<file path="config.mk">
export PLATFORM = asap7
export DESIGN_NAME = poly_horner_engine
export DESIGN_NICKNAME = d
export VERILOG_FILES = /design/src/rtl/poly_horner_engine.sv
export SDC_FILE = /design/constraint.sdc
export NUM_CORES = 1
export LEC_CHECK = 0
export ABC_AREA = 1
export ABC_CLOCK_PERIOD_IN_PS = 1580
export BUFFER_PORTS_ARGS = -buffer_cell BUFx2_ASAP7_75t_R
export CAP_MARGIN = 5
export CORE_AREA = 1 1 17.1 29.3
export CORNER = WC
export CTS_CLUSTER_DIAMETER = 30
export DETAILED_ROUTE_END_ITERATION = 10
export DIE_AREA = 0 0 18.1 30.3
export MAX_ROUTING_LAYER = M5
export PLACE_DENSITY = 0.74
export SETUP_SLACK_MARGIN = 2.0
export SLEW_MARGIN = 20
export SYNTH_ARGS = -nofsm -noshare
export SYNTH_HDL_FRONTEND = slang
export SYNTH_SLANG_ARGS = --single-unit
export TNS_END_PERCENT = 10
</file>
<file path="constraint.sdc">
# times in ps, capacitances in fF
create_clock -name clock -period 1580 [get_ports clock]
set_clock_uncertainty 5 [all_clocks]
set_input_delay 316 -clock clock [delete_from_list [all_inputs] [get_ports clock]]
set_output_delay 316 -clock clock [all_outputs]
set_load 1 [all_outputs]
</file>
<file path="src/rtl/poly_horner_engine.sv">
// poly_horner_engine: FIFO-fed Horner polynomial evaluator with overflow detection and saturate/wrap
module poly_horner_engine #(
  parameter int WIDTH      = 16,
  parameter int DEG_W      = 4,
  parameter int MAX_DEGREE = 7,
  parameter int SATURATE   = 1
) (
  input  logic                   clock,
  input  logic                   reset,
  input  logic                   empty_instruction,
  input  logic [DEG_W+WIDTH-1:0] instruction,
  output logic                   read_enable_instruction,
  input  logic                   empty_data,
  input  logic [WIDTH-1:0]       data,
  output logic                   read_enable_data,
  input  logic                   full_result,
  output logic [WIDTH-1:0]       result,
  output logic                   write_enable_result,
  input  logic                   full_status,
  output logic [1:0]             status,
  output logic                   write_enable_status,
  output logic                   busy
);
  typedef enum logic [1:0] {IDLE, ACCUM, WRITE} state_t;
  localparam logic [WIDTH-1:0] MAX_V = {1'b0, {(WIDTH-1){1'b1}}};
  localparam logic [WIDTH-1:0] MIN_V = {1'b1, {(WIDTH-1){1'b0}}};
  localparam logic [DEG_W-1:0] MAX_D = DEG_W'(MAX_DEGREE);
  state_t state_q, state_d;
  logic [WIDTH-1:0] acc_q, acc_d, x_q, x_d, result_q, result_d, acc_n;
  logic [DEG_W-1:0] count_q, count_d;
  logic [1:0] status_q, status_d;
  logic ovf_q, ovf_d, err_q, err_d, ovf_n, t_ovf;
  logic [2*WIDTH-1:0] prod;
  logic [2*WIDTH:0] t;
  always_comb begin
    prod = {{WIDTH{acc_q[WIDTH-1]}}, acc_q} * {{WIDTH{x_q[WIDTH-1]}}, x_q};
    t = {prod[2*WIDTH-1], prod} + {{(WIDTH+1){data[WIDTH-1]}}, data};
    // t fits in WIDTH signed bits only when its upper bits are a pure sign extension
    t_ovf = !(&t[2*WIDTH:WIDTH-1] || !(|t[2*WIDTH:WIDTH-1]));
    acc_n = err_q ? acc_q : !t_ovf ? t[WIDTH-1:0] : (SATURATE != 0) ? (t[2*WIDTH] ? MIN_V : MAX_V) : t[WIDTH-1:0];
    ovf_n = !err_q && (ovf_q || t_ovf);
    read_enable_instruction = reset && state_q == IDLE && !empty_instruction;
    read_enable_data = reset && state_q == ACCUM && !empty_data;
    write_enable_result = reset && state_q == WRITE && !full_result && !full_status;
    write_enable_status = write_enable_result;
    busy = state_q != IDLE;
    result = result_q;
    status = status_q;
    state_d = state_q;
    acc_d = acc_q;
    x_d = x_q;
    count_d = count_q;
    ovf_d = ovf_q;
    err_d = err_q;
    result_d = result_q;
    status_d = status_q;
    if (read_enable_instruction) begin
      x_d = instruction[WIDTH-1:0];
      count_d = instruction[DEG_W+WIDTH-1:WIDTH];
      acc_d = '0;
      ovf_d = 1'b0;
      err_d = instruction[DEG_W+WIDTH-1:WIDTH] > MAX_D;
      state_d = ACCUM;
    end
    if (read_enable_data) begin
      acc_d = acc_n;
      ovf_d = ovf_n;
      count_d = (count_q == '0) ? count_q : count_q - 1'b1;
      state_d = (count_q == '0) ? WRITE : ACCUM;
      result_d = (count_q == '0) ? (err_q ? '0 : acc_n) : result_q;
      status_d = (count_q == '0) ? {err_q, ovf_n} : status_q;
    end
    if (write_enable_result) state_d = IDLE;
  end
  always_ff @(posedge clock or negedge reset) begin
    if (!reset) begin
      state_q <= IDLE;
      acc_q <= '0;
      x_q <= '0;
      count_q <= '0;
      ovf_q <= 1'b0;
      err_q <= 1'b0;
      result_q <= '0;
      status_q <= '0;
    end else begin
      state_q <= state_d;
      acc_q <= acc_d;
      x_q <= x_d;
      count_q <= count_d;
      ovf_q <= ovf_d;
      err_q <= err_d;
      result_q <= result_d;
      status_q <= status_d;
    end
  end
endmodule

</file>
# [After elaboration in Yosys (flattened, before gate mapping)]
# Cells that the tools add are included.
# W data, S select, Z words.
[totals] reg_bits=58 in_bits=42 out_inout_bits=23 elab_cells=56
[op_classes] add_sub_neg=2 mul=1 n_lt_le_gt_ge=1 eq_ne=3 mux=15 n_reduce_logical=26
[ops] operator="$mux W16" count=6
[ops] operator="$add A32 B16 Y33" count=1
[ops] operator="$mul A16 B16 Y32" count=1
[ops] operator="$reduce_and A18 Y1" count=1
[ops] operator="$reduce_or A18 Y1" count=1
[ops] operator="$mux W4" count=3
[ops] operator="$logic_and A1 B1 Y1" count=8
[ops] operator="$mux W2" count=4
[ops] operator="$logic_not A1 Y1" count=7
[ops] operator="$gt A4 B3 Y1 const B" count=1
[ops] operator="$logic_not A4 Y1" count=1
[ops] operator="$reduce_and A2 Y1" count=2
[ops] operator="$reduce_bool A2 Y1" count=2
[ops] operator="$sub A4 B1 Y4 const B" count=1
[ops] operator="$reduce_bool A3 Y1" count=1
[ops] operator="$eq A2 B1 Y1 const B" count=1
[ops] operator="$eq A2 B2 Y1 const B" count=1
[ops] operator="$logic_not A2 Y1" count=1
[ops] operator="$logic_or A1 B1 Y1" count=2
[ops] operator="$mux W1" count=2
[ops] operator="$ne A2 B2 Y1 const B" count=1

# [Depth between registers and ports, before layout]
# Gate-level depths: netlist of run 1.
[logic_depth] ltp_word=9 mapped_depth=34 mapped_depth_nobuf=31

# [Least setup slack after synthesis of run 1]
# No wires, ideal clock.
[synth_path] path_type="flip-flop to flip-flop" from="register acc_q[15]" to="register acc_q[10]" setup_time_ps=39.2 arrival_ps=1401.0 t_required_ps=1535.8 path_slack_ps=134.8 path_stages_with_launch=30 path_buffers=3 period_less_slack_ps=1445.2 path_cell_list="DFFASRHQNx1 BUFx2 BUFx2 NOR2x1 XOR2x2 AO22x1 FAx1 INVx1 FAx1 INVx1 FAx1 INVx1 FAx1 INVx1 FAx1 XOR2x2 AND2x2 AO21x1 AOI21x1 OAI21x1 XOR2x2 INVx2 NOR2x1 NAND3x1 NOR2x1 NOR2x1 AOI21x1 BUFx6f AOI21x1 OAI21x1"
[synth_between] elab_chain_cells=8 word_cells_on_any_way=10 cone_classes="add/sub (1); mul (1); mux (4); reduce/logical (4)"
[synth_lines] element="start: declaration" line_no="29" source="logic [WIDTH-1:0] acc_q, acc_d, x_q, x_d, result_q, result_d, acc_n;"
[synth_lines] element="start signal: assignment" line_no="78" source="acc_q <= '0;"
[synth_lines] element="start signal: assignment" line_no="87" source="acc_q <= acc_d;"
[synth_lines] element="$mul A16 B16 Y32 *" line_no="36" source="prod = {{WIDTH{acc_q[WIDTH-1]}}, acc_q} * {{WIDTH{x_q[WIDTH-1]}}, x_q};"
[synth_lines] element="$add A32 B16 Y33 *" line_no="37" source="t = {prod[2*WIDTH-1], prod} + {{(WIDTH+1){data[WIDTH-1]}}, data};"
[synth_lines] element="$reduce_or A18 Y1" line_no="39" source="t_ovf = !(&t[2*WIDTH:WIDTH-1] || !(|t[2*WIDTH:WIDTH-1]));"
[synth_lines] element="$logic_not A1 Y1" line_no="39"
[synth_lines] element="$logic_or A1 B1 Y1" line_no="39"
[synth_lines] element="$mux W16 * (2 in series)" line_no="40" source="acc_n = err_q ? acc_q : !t_ovf ? t[WIDTH-1:0] : (SATURATE != 0) ? (t[2*WIDTH] ? MIN_V : MAX_V) : t[WIDTH-1:0];"
[synth_lines] element="$mux W16 *" line_no="65" source="if (read_enable_data) begin"
# Mark *: on every way between the ends. The rest lies on a longest branch, timed or not.
# A chain may end at the register's enable or synchronous reset.

# [Worst setup path after layout of run 1]
[layout_path] from="register x_q[6]" to="register acc_q[12]"
[layout_between] elab_chain_cells=8 word_cells_on_any_way=10 cone_classes="add/sub (1); mul (1); mux (4); reduce/logical (4)"
[layout_lines] element="start: declaration" line_no="29"
[layout_lines] element="start signal: assignment" line_no="79" source="x_q <= '0;"
[layout_lines] element="start signal: assignment" line_no="88" source="x_q <= x_d;"
[layout_lines] element="$mul A16 B16 Y32 *" line_no="36"
[layout_lines] element="$add A32 B16 Y33 *" line_no="37"
[layout_lines] element="$reduce_or A18 Y1" line_no="39"
[layout_lines] element="$logic_not A1 Y1" line_no="39"
[layout_lines] element="$logic_or A1 B1 Y1" line_no="39"
[layout_lines] element="$mux W16 * (2 in series)" line_no="40"
[layout_lines] element="$mux W16 *" line_no="65"
# Marked as above.

==> key figures, run 1 <==
Outcome
  – Status: finished, final reports clean

Detailed routing
  – Total number of vias: about 14,000
  – Wire length on M3: 2.72 mm
  – Iteration-0 DRC Markers: around 280
  – DRC: 0
  – Final WL: around 4.4 mm
  – Routed Antenna Nets: 0
  – Pre-antenna DRT Iters: 4
  – M2 Wirelength: 1.15 mm
  – Vias per cell: 6.30
  – Per-cell routed wire length: approximately 2.0 um
  – WL M4: 344 um

Setup path
  – Startpoint class of the critical path: register
  – Crit path DAT: approximately 1500 ps
  – CP dominant cell by count: FAx1
  – Max stage delay on crit path: around 110 ps
  – Crit path kind: register to register
  – Family with the most delay on the worst path: adder cells
  – Critical-path top delay cell: FAx1
  – Register-to-Register Setup Slack: about 65 ps
  – CP endpoint kind: register
  – CP bufs+invs: 7
  – CP Max Fanout: 30
  – Req. time, crit path: around 1600 ps

CTS
  – Total CTS buffers: 9
  – CTS H-Tree Depth: 3
  – CTS Sinks: 58
  – Post-CTS Hold Buffers: 0
  – Clk buf depth: 2
  – CTS Root Cell: BUFx8
  – Worst-skew pair later-pin latency: 78 ps
  – Clk slew on worst S/H paths: 21 ps
  – CTS tree: built

Timing
  – Final setup margin: approximately 65 ps
  – Setup Viol. Count Final: 0
  – Final Hold Slack: around 84 ps
  – Achievable Freq: 660 MHz
  – Slew headroom: 0.240
  – Minimum clock period: approximately 1500 ps
  – Final Hold Vio Count: 0
  – RSZ-0062 raised after global routing: no
  – Period utilization: 0.959
  – Slew Limit Fails: 0
  – Worst Max-Slew Pin Slew: 243 ps

Layout
  – # diodes: 0
  – Non-Filler Cell Area, Final: around 220 sq um
  – Area occupied by multi-input gates: between 100 and 150 sq um
  – Fillers: ~2,200
  – Final nets: between 2,000 and 2,500
  – Layout Cells excl Fill: between 2,000 and 2,500
  – Reg area: 22.0 sq um
  – Ratio of cells with drive above 1 in the final layout: 0.244
  – Area delta synth->final: 9.65%

Yosys
  – Synth warnings: 1
  – Async S/R FF share, synth: 1.00
  – Top-count cell post-synth: INVx1
  – Cells after Synth: between 1,500 and 2,000
  – Mean Syn Cell Area: 0.111 sq um
  – Post-synth top area cell: FAx1
  – Yosys reg bits: between 50 and 60
  – Synth top area cells: FAx1 25%, NOR2x1 14%, DFFASRHQNx1 11%, INVx1 11%, XOR2x2 9.8%
  – Synthesized area: 200 sq um
  – Commonest cells post-synth: 488 x INVx1, 313 x NOR2x1, 250 x FAx1
  – Yosys top cell area share: 0.255
  – Prevailing post-synth register cell: DFFASRHQNx1
  – Synth cell types: 35
  – Post-synthesis sequential area ratio: 0.110

Placement
  – Pre-CTS WS: -9.07 ps
  – Cells after DPL: ~2,100
  – DP Area: between 200 and 250 sq um
  – DP HPWL: between 3 and 4 mm
  – GP Congestion: 0.773
  – Input/output buffers: 64

Floorplanning
  – Row count: ~100
  – DIE WIDTH: 18.1 um
  – Die area: approximately 550 sq um
  – Chip height: 30.3 um
  – Initial Util: 0.445
  – Core area: about 450 sq um
  – IO Pins: between 60 and 70

GRT
  – Pin count of the biggest net entering global routing: slightly below 60
  – Global-route wire length before repair: 6.99 mm
  – GRT Total Usage: 0.131
  – Vias in the first global route: approximately 14,000
  – Overflow after GRT: 0

Run
  – Max cap viols: 0

Worst hold path
  – Hold WC Path Type: register to register
timing repair:
action / CTS / global route
setup endpoints to repair: 10 / 30
setup buffers: 3 / 57
cloned: 0 / 0
endpoints found under the hold margin: 0 / 0
resized for setup: 0 / 14
pin swaps: 1 / 18
logic make-up (layout without fill, tap and decap cells):
family                   count (synthesis)  in the layout  share of synthesized area
flip-flops                              58             58                      0.110
XOR/XNOR                               149            149                      0.120
buffers and inverters                  583            705                      0.148
AO/OA/AOI/OAI                          202            202                      0.109
AND/OR/NAND/NOR                        560            560                      0.253
other                                    1             58                   0.000218
adder cells (fa/ha/maj)                259            259                      0.261
worst reg2reg max path: cells and delay by family (launching register included):
family / cells / stage delay (ps)
compound gates: 6 / 196
fa+ha+maj: 5 / 426
flops: 1 / 85
xor+xnor: 4 / 249
buf+inv: 7 / 251
simple gates: 9 / 266
area by class of cell:
cell class,count,share of cell area
Multi-Input combinational cell,1170,0.677
Tie cell,58,0.0116
Clock buffer,13,0.0104
Inverter,491,0.0986
Sequential cell,58,0.100
Clock inverter,3,0.00113
Timing Repair Buffer,198,0.0736
Tap cell,208,0.0276
layout by cell type (no fill, tap or decap), types with 59 or more instances in the layout:
cell and count:
AND2x2 88, XOR2x2 122, AO21x1 64, INVx1 480, NOR2x1 313, NAND2x1 112
FAx1 250, BUFx2 148, AOI21x1 59
metrics by stage:
stage | utilization | setup TNS, ps
detailed placement | 0.470 | -13.3
global placement | 0.470 | 0
floorplan | - | 0
global route | 0.488 | 0
finish | 0.488 | 0
CTS | 0.477 | 0
routing by layer:
| layer | up-vias | share of wire | GRT usage |
|---|---|---|---|
| M3 | 823 | 0.62 | 0.252 |
| M5 | 0 | 0.042 | 0.0341 |
| M4 | 113 | 0.078 | 0.0120 |
| M2 | 8006 | 0.26 | 0.179 |
| M6 | 0 | 0 | - |
| M1 | 4916 | - | - |
| M7 | - | 0 | - |
sequential cells by signal, indices dropped and copies added, names as in the netlist:
signal,cells
state_q,2
x_q,16
result,16
acc_q,16
status,2
count_q,4
err_q,1
ovf_q,1
path summary, 6_finish.rpt:
check                           cells past startpoint  startpoint        end
worst min register to register                      1       ovf_q      ovf_q
worst max-delay path                               31      x_q[6]  acc_q[12]
worst max register to register                     31      x_q[6]  acc_q[12]
max in group asynchronous                           2       reset  acc_q[11]
worst min-delay path                                1       ovf_q      ovf_q
min in group asynchronous                           2       reset    x_q[14]
Power of run 1 is left out: the tool's default activity adds up to more than one toggle a clock period on the data nets, which glitch-free logic cannot reach.
==> inputs of run 2 (changes only) <==
--- a/config.mk
+++ b/config.mk
@@ -6,16 +6,16 @@
 export NUM_CORES = 1
 export LEC_CHECK = 0
 export ABC_AREA = 1
-export ABC_CLOCK_PERIOD_IN_PS = 1580
+export ABC_CLOCK_PERIOD_IN_PS = 1970
 export BUFFER_PORTS_ARGS = -buffer_cell BUFx2_ASAP7_75t_R
 export CAP_MARGIN = 5
-export CORE_AREA = 1 1 17.1 29.3
+export CORE_AREA = 1 1 22.5 38.8
 export CORNER = WC
 export CTS_CLUSTER_DIAMETER = 30
 export DETAILED_ROUTE_END_ITERATION = 10
-export DIE_AREA = 0 0 18.1 30.3
+export DIE_AREA = 0 0 23.5 39.8
 export MAX_ROUTING_LAYER = M5
-export PLACE_DENSITY = 0.74
+export PLACE_DENSITY_LB_ADDON = 0.2
 export SETUP_SLACK_MARGIN = 2.0
 export SLEW_MARGIN = 20
 export SYNTH_ARGS = -nofsm -noshare
==> constraint.sdc (replaced) <==
# times in ps, capacitances in fF
create_clock -name clock -period 1970 [get_ports clock]
set_clock_uncertainty 5 [all_clocks]
set_input_delay 394 -clock clock [delete_from_list [all_inputs] [get_ports clock]]
set_output_delay 394 -clock clock [all_outputs]
set_load 1 [all_outputs]
==> key figures, run 2 (synthesis gave the netlist of run 1 again) <==
Setup path
  – Setup crit end: acc_q[6]
  – Reg-to-Reg Start: x_q[3]
  – CP endpoint kind: register
  – Req. time, crit path: 2003 ps (+388 ps)
  – Critical-path top delay cell: DFFASRHQNx1
  – Worst Reg-to-Reg Cells: 32 (+3.2%)
  – Reg-to-Reg End: acc_q[6]
  – CP Launch Point: x_q[3]
  – CP Max Fanout: 23 (-23%)
  – Startpoint class of the critical path: register
  – Crit path DAT: 1783 ps (+234 ps)
  – Max stage delay on crit path: 146 ps (+37 ps)
  – Register-to-Register Setup Slack: 219 ps (+154 ps)
  – Crit path kind: register to register

Placement
  – Pre-CTS WS: 212 ps (+221 ps)
  – DP Area: 210 sq um (-0.69%)
  – DP HPWL: 4.58 mm (+17%)
  – GP Congestion: 0.666 (-14%)
  – Input/output buffers: 64 (unchanged)

Detailed routing
  – Pre-antenna DRT Iters: 4 (unchanged)
  – Routed Antenna Nets: 0 (unchanged)
  – Iteration-0 DRC Markers: 249 (-12%)
  – Per-cell routed wire length: 2.33 um (+16%)
  – Vias per cell: 6.04 (-4.2%)
  – Total number of vias: 13,100 (-5.3%)
  – Final WL: 5.06 mm (+15%)
  – DRC: 0 (unchanged)

Timing
  – Worst Max-Slew Pin Slew: 241 ps (-1.73 ps)
  – Final Hold Vio Count: 0 (unchanged)
  – Fin Setup TNS: 0 ps (unchanged)
  – Period utilization: 0.889 (-0.0702)
  – Minimum clock period: 1751 ps (+236 ps)
  – Slew Limit Fails: 0 (unchanged)
  – Final setup margin: 219 ps (+154 ps)
  – Setup Viol. Count Final: 0 (unchanged)
  – RSZ-0062 raised after global routing: no
  – Achievable Freq: 571 MHz (-13%)
  – Slew headroom: 0.245 (+0.00540)

CTS
  – Post-CTS Resized: 0 (unchanged)
  – Post-CTS Hold Buffers: 0 (unchanged)
  – CTS Root Cell: BUFx8
  – CTS H-Tree Depth: 3 (unchanged)
  – CTS tree: built
  – Worst-skew pair later-pin latency: 76 ps (-2 ps)
  – Post-CTS Setup Inserts: 0 (-3)
  – Total CTS buffers: 9 (unchanged)
  – Clk slew on worst S/H paths: 21 ps (about the same)
  – Clk buf depth: 2 (unchanged)
  – CTS Sinks: 58 (unchanged)

GRT
  – Vias in the first global route: 13,300 (-4.6%)
  – Overflow after GRT: 0 (unchanged)
  – Pin count of the biggest net entering global routing: 33 (-44%)
  – Global-route wire length before repair: 7.75 mm (+11%)
  – GRT Total Usage: 0.0876 (-0.0432)

Layout
  – Most frequent cells in the layout: 488 x INVx1, 313 x NOR2x1, 250 x FAx1
  – Area delta synth->final: 6.35%
  – Non-Filler Cell Area, Final: 213 sq um (-3.0%)
  – # diodes: 0 (unchanged)
  – Final nets: 2,182 (-4.2%)
  – Ratio of cells with drive above 1 in the final layout: 0.201 (-0.0435)
  – Commonest non-fill, non-tap cell in the layout: INVx1

Run
  – Max cap viols: 0 (unchanged)

Floorplanning
  – Initial Util: 0.249 (-0.196)
  – Core area: 805 sq um (+79%)
  – Die area: 935 sq um (+71%)
  – Chip height: 39.8 um (+31%)
  – DIE WIDTH: 23.5 um (+30%)
  – IO Pins: 65 (unchanged)
  – Row count: 139 (+34%)

Outcome
  – Status: finished, final reports clean

Worst hold path
  – Hold WC Path Type: register to register
[run 2: per-stage QoR]
stage,util,instances,hold slack (ps)
final,0.265,2172,80.2
after global routing,0.265,2172,85.3
after CTS,0.265,2172,80.8
after detailed placement,0.261,2157,80.8
after global placement,0.261,2157,80.9
after floorplan,-,1869,74.9
[run 2: worst min path at each step]
stage               cells past startpoint         end       start  slack, ps
floorplan                               1  result[15]  result[15]         75
global placement                        1       ovf_q       ovf_q         81
detailed placement                      1       ovf_q       ovf_q         81
CTS                                     1       ovf_q       ovf_q         81
global route                            1       ovf_q       ovf_q         85
finish                                  1       ovf_q       ovf_q         80
[run 2: layer usage]
metal | part of all wire | vias up | global-route usage | routed length (um)
M1 | - | 4725 | - | -
M2 | 0.31 | 7876 | 0.122 | 1570
M3 | 0.63 | 457 | 0.177 | 3180
M4 | 0.036 | 61 | 0.00650 | 181
M5 | 0.025 | 0 | 0.0121 | 124
M6 | 0 | 0 | - | 0
M7 | 0 | - | - | 0
[run 2: worst max-delay path, delay by kind of cell, from the launching register on]
family | cells | cell delay (ps)
xor gates and xnor gates | 2 | 143
DFF | 1 | 146
AOI/OAI and AO/OA | 8 | 253
adders and majority gates | 6 | 510
and+or+nand+nor | 8 | 259
buffers and inverters | 8 | 377
[run 2: area by class of cell]
type                            instances  area (sq um)
Inverter                              491          21.5
Fill cell                            3874           592
Timing Repair Buffer                  102          7.54
Sequential cell                        58          22.0
Tap cell                              278          8.11
Multi-Input combinational cell       1170           149
Tie cell                               58          2.54
Clock buffer                           15          2.61
Power of run 2 is left out for the same reason.
==> inputs of run 3 (changes only) <==
--- a/config.mk
+++ b/config.mk
@@ -5,15 +5,14 @@
 export SDC_FILE = /design/constraint.sdc
 export NUM_CORES = 1
 export LEC_CHECK = 0
-export ABC_AREA = 1
 export ABC_CLOCK_PERIOD_IN_PS = 1970
 export BUFFER_PORTS_ARGS = -buffer_cell BUFx2_ASAP7_75t_R
 export CAP_MARGIN = 5
-export CORE_AREA = 1 1 22.5 38.8
+export CORE_AREA = 1 1 16.4 28.1
 export CORNER = WC
 export CTS_CLUSTER_DIAMETER = 30
 export DETAILED_ROUTE_END_ITERATION = 10
-export DIE_AREA = 0 0 23.5 39.8
+export DIE_AREA = 0 0 17.4 29.1
 export MAX_ROUTING_LAYER = M5
 export PLACE_DENSITY_LB_ADDON = 0.2
 export SETUP_SLACK_MARGIN = 2.0
==> key figures, run 3 <==
Setup path
  – Startpoint class of the critical path: register
  – Critical-path top delay cell: DFFASRHQNx1
  – Crit path kind: register to register
  – Reg-to-Reg Start: x_q[4]
  – Crit path DAT: 1882 ps (+98 ps)
  – Req. time, crit path: 2038 ps (+35 ps)
  – Reg-to-Reg End: result[9]
  – CP Launch Point: x_q[4]
  – CP bufs+invs: 7 (-1)
  – Family with the most delay on the worst path: adder cells
  – Worst Reg-to-Reg Cells: 28 (-13%)
  – Max stage delay on crit path: 179 ps (+33 ps)
  – CP endpoint kind: register
  – CP Max Fanout: 15 (-35%)
  – Register-to-Register Setup Slack: 156 ps (-63 ps)

Timing
  – RSZ-0062 raised after global routing: no
  – Minimum clock period: 1814 ps (+63.0 ps)
  – Final Hold Vio Count: 0 (unchanged)
  – Setup Viol. Count Final: 0 (unchanged)
  – Final Hold Slack: 84.7 ps (+4.47 ps)
  – Achievable Freq: 551 MHz (-3.5%)
  – Slew headroom: 0.211 (-0.0349)
  – Fin Setup TNS: 0 ps (unchanged)
  – Slew Limit Fails: 0 (unchanged)
  – Period utilization: 0.921 (+0.0320)
  – Worst Max-Slew Pin Slew: 253 ps (+11.2 ps)

Detailed routing
  – Pre-antenna DRT Iters: 4 (unchanged)
  – DRC: 0 (unchanged)
  – Iteration-0 DRC Markers: 336 (+35%)
  – Total number of vias: 13,200 (+0.53%)
  – Per-cell routed wire length: 2.28 um (-1.9%)
  – Vias per cell: 6.55 (+8.4%)
  – Final WL: 4.60 mm (-9.0%)
  – Routed Antenna Nets: 0 (unchanged)

Floorplanning
  – IO Pins: 65 (unchanged)
  – Row count: 100 (-28%)
  – Chip height: 29.1 um (-27%)
  – Initial Util: 0.474 (+0.225)
  – Die area: 506 sq um (-46%)
  – DIE WIDTH: 17.4 um (-26%)
  – Core area: 414 sq um (-49%)

Yosys
  – Cells after Synth: 1,717 (-5.2%)
  – Synth cell types: 42 (+20%)
  – Prevailing post-synth register cell: DFFASRHQNx1
  – Top-count cell post-synth: INVx1
  – Synth top area cells: FAx1 26%, DFFASRHQNx1 11%, NOR2x1 10%, INVx1 9.9%, XNOR2x2 6.9%
  – Yosys top cell area share: 0.260 (+0.00524)
  – Post-synthesis sequential area ratio: 0.112 (+0.00226)
  – Async S/R FF share, synth: 1.00 (unchanged)
  – Yosys reg bits: 58 (unchanged)
  – Synth warnings: 1 (unchanged)
  – Post-synth top area cell: FAx1
  – Mean Syn Cell Area: 0.114 sq um (+3.4%)
  – Synthesized area: 196 sq um (-2.0%)
  – Commonest cells post-synth: 444 x INVx1, 250 x FAx1, 226 x NOR2x1

CTS
  – Post-CTS Setup Inserts: 0 (unchanged)
  – Clk buf depth: 2 (unchanged)
  – CTS Sinks: 58 (unchanged)
  – Clk slew on worst S/H paths: 15 ps (-6 ps)
  – CTS H-Tree Depth: 3 (unchanged)
  – Post-CTS Hold Buffers: 0 (unchanged)
  – CTS tree: built
  – Post-CTS Resized: 0 (unchanged)
  – CTS Root Cell: BUFx8
  – Worst-skew pair later-pin latency: 86 ps (+9 ps)
  – Total CTS buffers: 9 (unchanged)

Layout
  – Most frequent cells in the layout: 443 x INVx1, 250 x FAx1, 226 x NOR2x1
  – # diodes: 0 (unchanged)
  – Ratio of cells with drive above 1 in the final layout: 0.294 (+0.0930)
  – Final nets: 2,104 (-3.6%)
  – Area delta synth->final: 7.07%
  – Commonest non-fill, non-tap cell in the layout: INVx1
  – Layout Cells excl Fill: 2,015 (-7.2%)

Worst hold path
  – Worst Hold End: status[0]
  – Hold WC Path Type: register to register
  – Hold Path Stages: 1 (unchanged)
  – Min-delay src: status[0]

GRT
  – Pin count of the biggest net entering global routing: 37 (+12%)
  – Overflow after GRT: 0 (unchanged)
  – Vias in the first global route: 13,700 (+2.9%)
  – GRT Total Usage: 0.149 (+0.0614)
  – Global-route wire length before repair: 7.24 mm (-6.6%)

Run
  – Max cap viols: 0 (unchanged)

Placement
  – GP Congestion: 0.661 (-0.74%)
  – Cells after DPL: 1,995 (-7.5%)
  – DP HPWL: 4.11 mm (-10%)
  – Input/output buffers: 64 (unchanged)

Outcome
  – Status: finished, final reports clean
-- run 3: cell types whose count changed in the layout (fill, tap and decap cells not counted), moves of 39 or more --
cell,previous run,this run
NOR2x1,313,226
OR2x2,2,92
MAJx2,9,48
OAI21x1,58,16
NAND2x1,112,34
XOR2x2,122,71
INVx1,488,443
AOI21x1,59,7
XNOR2x2,24,84
-- run 3: metal layers --
layer	vias to the layer above	track usage	wire, um
M3	556	0.301	2970
M6	0	-	0
M4	85	0.00944	221
M1	4700	-	-
M7	-	-	0
M2	7848	0.189	1190
M5	0	0.0403	223
-- run 3: final cells by class --
cell class / count / area [sq um]
Fill cell: 2337 / 204
Multi-Input combinational cell: 1122 / 148
Sequential cell: 58 / 22.0
Inverter: 444 / 19.4
Timing Repair Buffer: 119 / 9.20
Tap cell: 200 / 5.83
Clock buffer: 13 / 3.40
Tie cell: 58 / 2.54
Clock inverter: 1 / 0.0875
-- run 3: stage by stage --
| step | utilization | worst slack, ps | instance area, sq um |
|---|---|---|---|
| after floorplan | - | 299 | 199 |
| after global placement | 0.496 | 135 | 205 |
| after detailed placement | 0.497 | 131 | 206 |
| after CTS | 0.506 | 162 | 209 |
| after global routing | 0.507 | 84.6 | 210 |
| final | 0.507 | 156 | 210 |
-- run 3: cells by family (layout without fill, tap and decap cells) --
logic type	count (synthesis)	in the layout	share of synthesized area
xor+xnor	157	157	0.128
flops	58	58	0.112
simple gates	508	508	0.234
fa+ha+maj	298	298	0.292
other cells	1	58	0.000223
compound gates	159	159	0.0981
buf+inv	536	577	0.135
-- run 3: worst max-delay path by stage --
| stage | endpoint | slack (ps) | depth (start not counted) |
|---|---|---|---|
| final | result[9] | 156 | 28 |
| after global routing | result[11] | 85 | 28 |
| after CTS | result[14] | 162 | 28 |
| after detailed placement | result[14] | 131 | 23 |
| after global placement | result[11] | 135 | 20 |
| after floorplan | result[0] | 299 | 32 |
Power of run 3 is left out for the same reason.
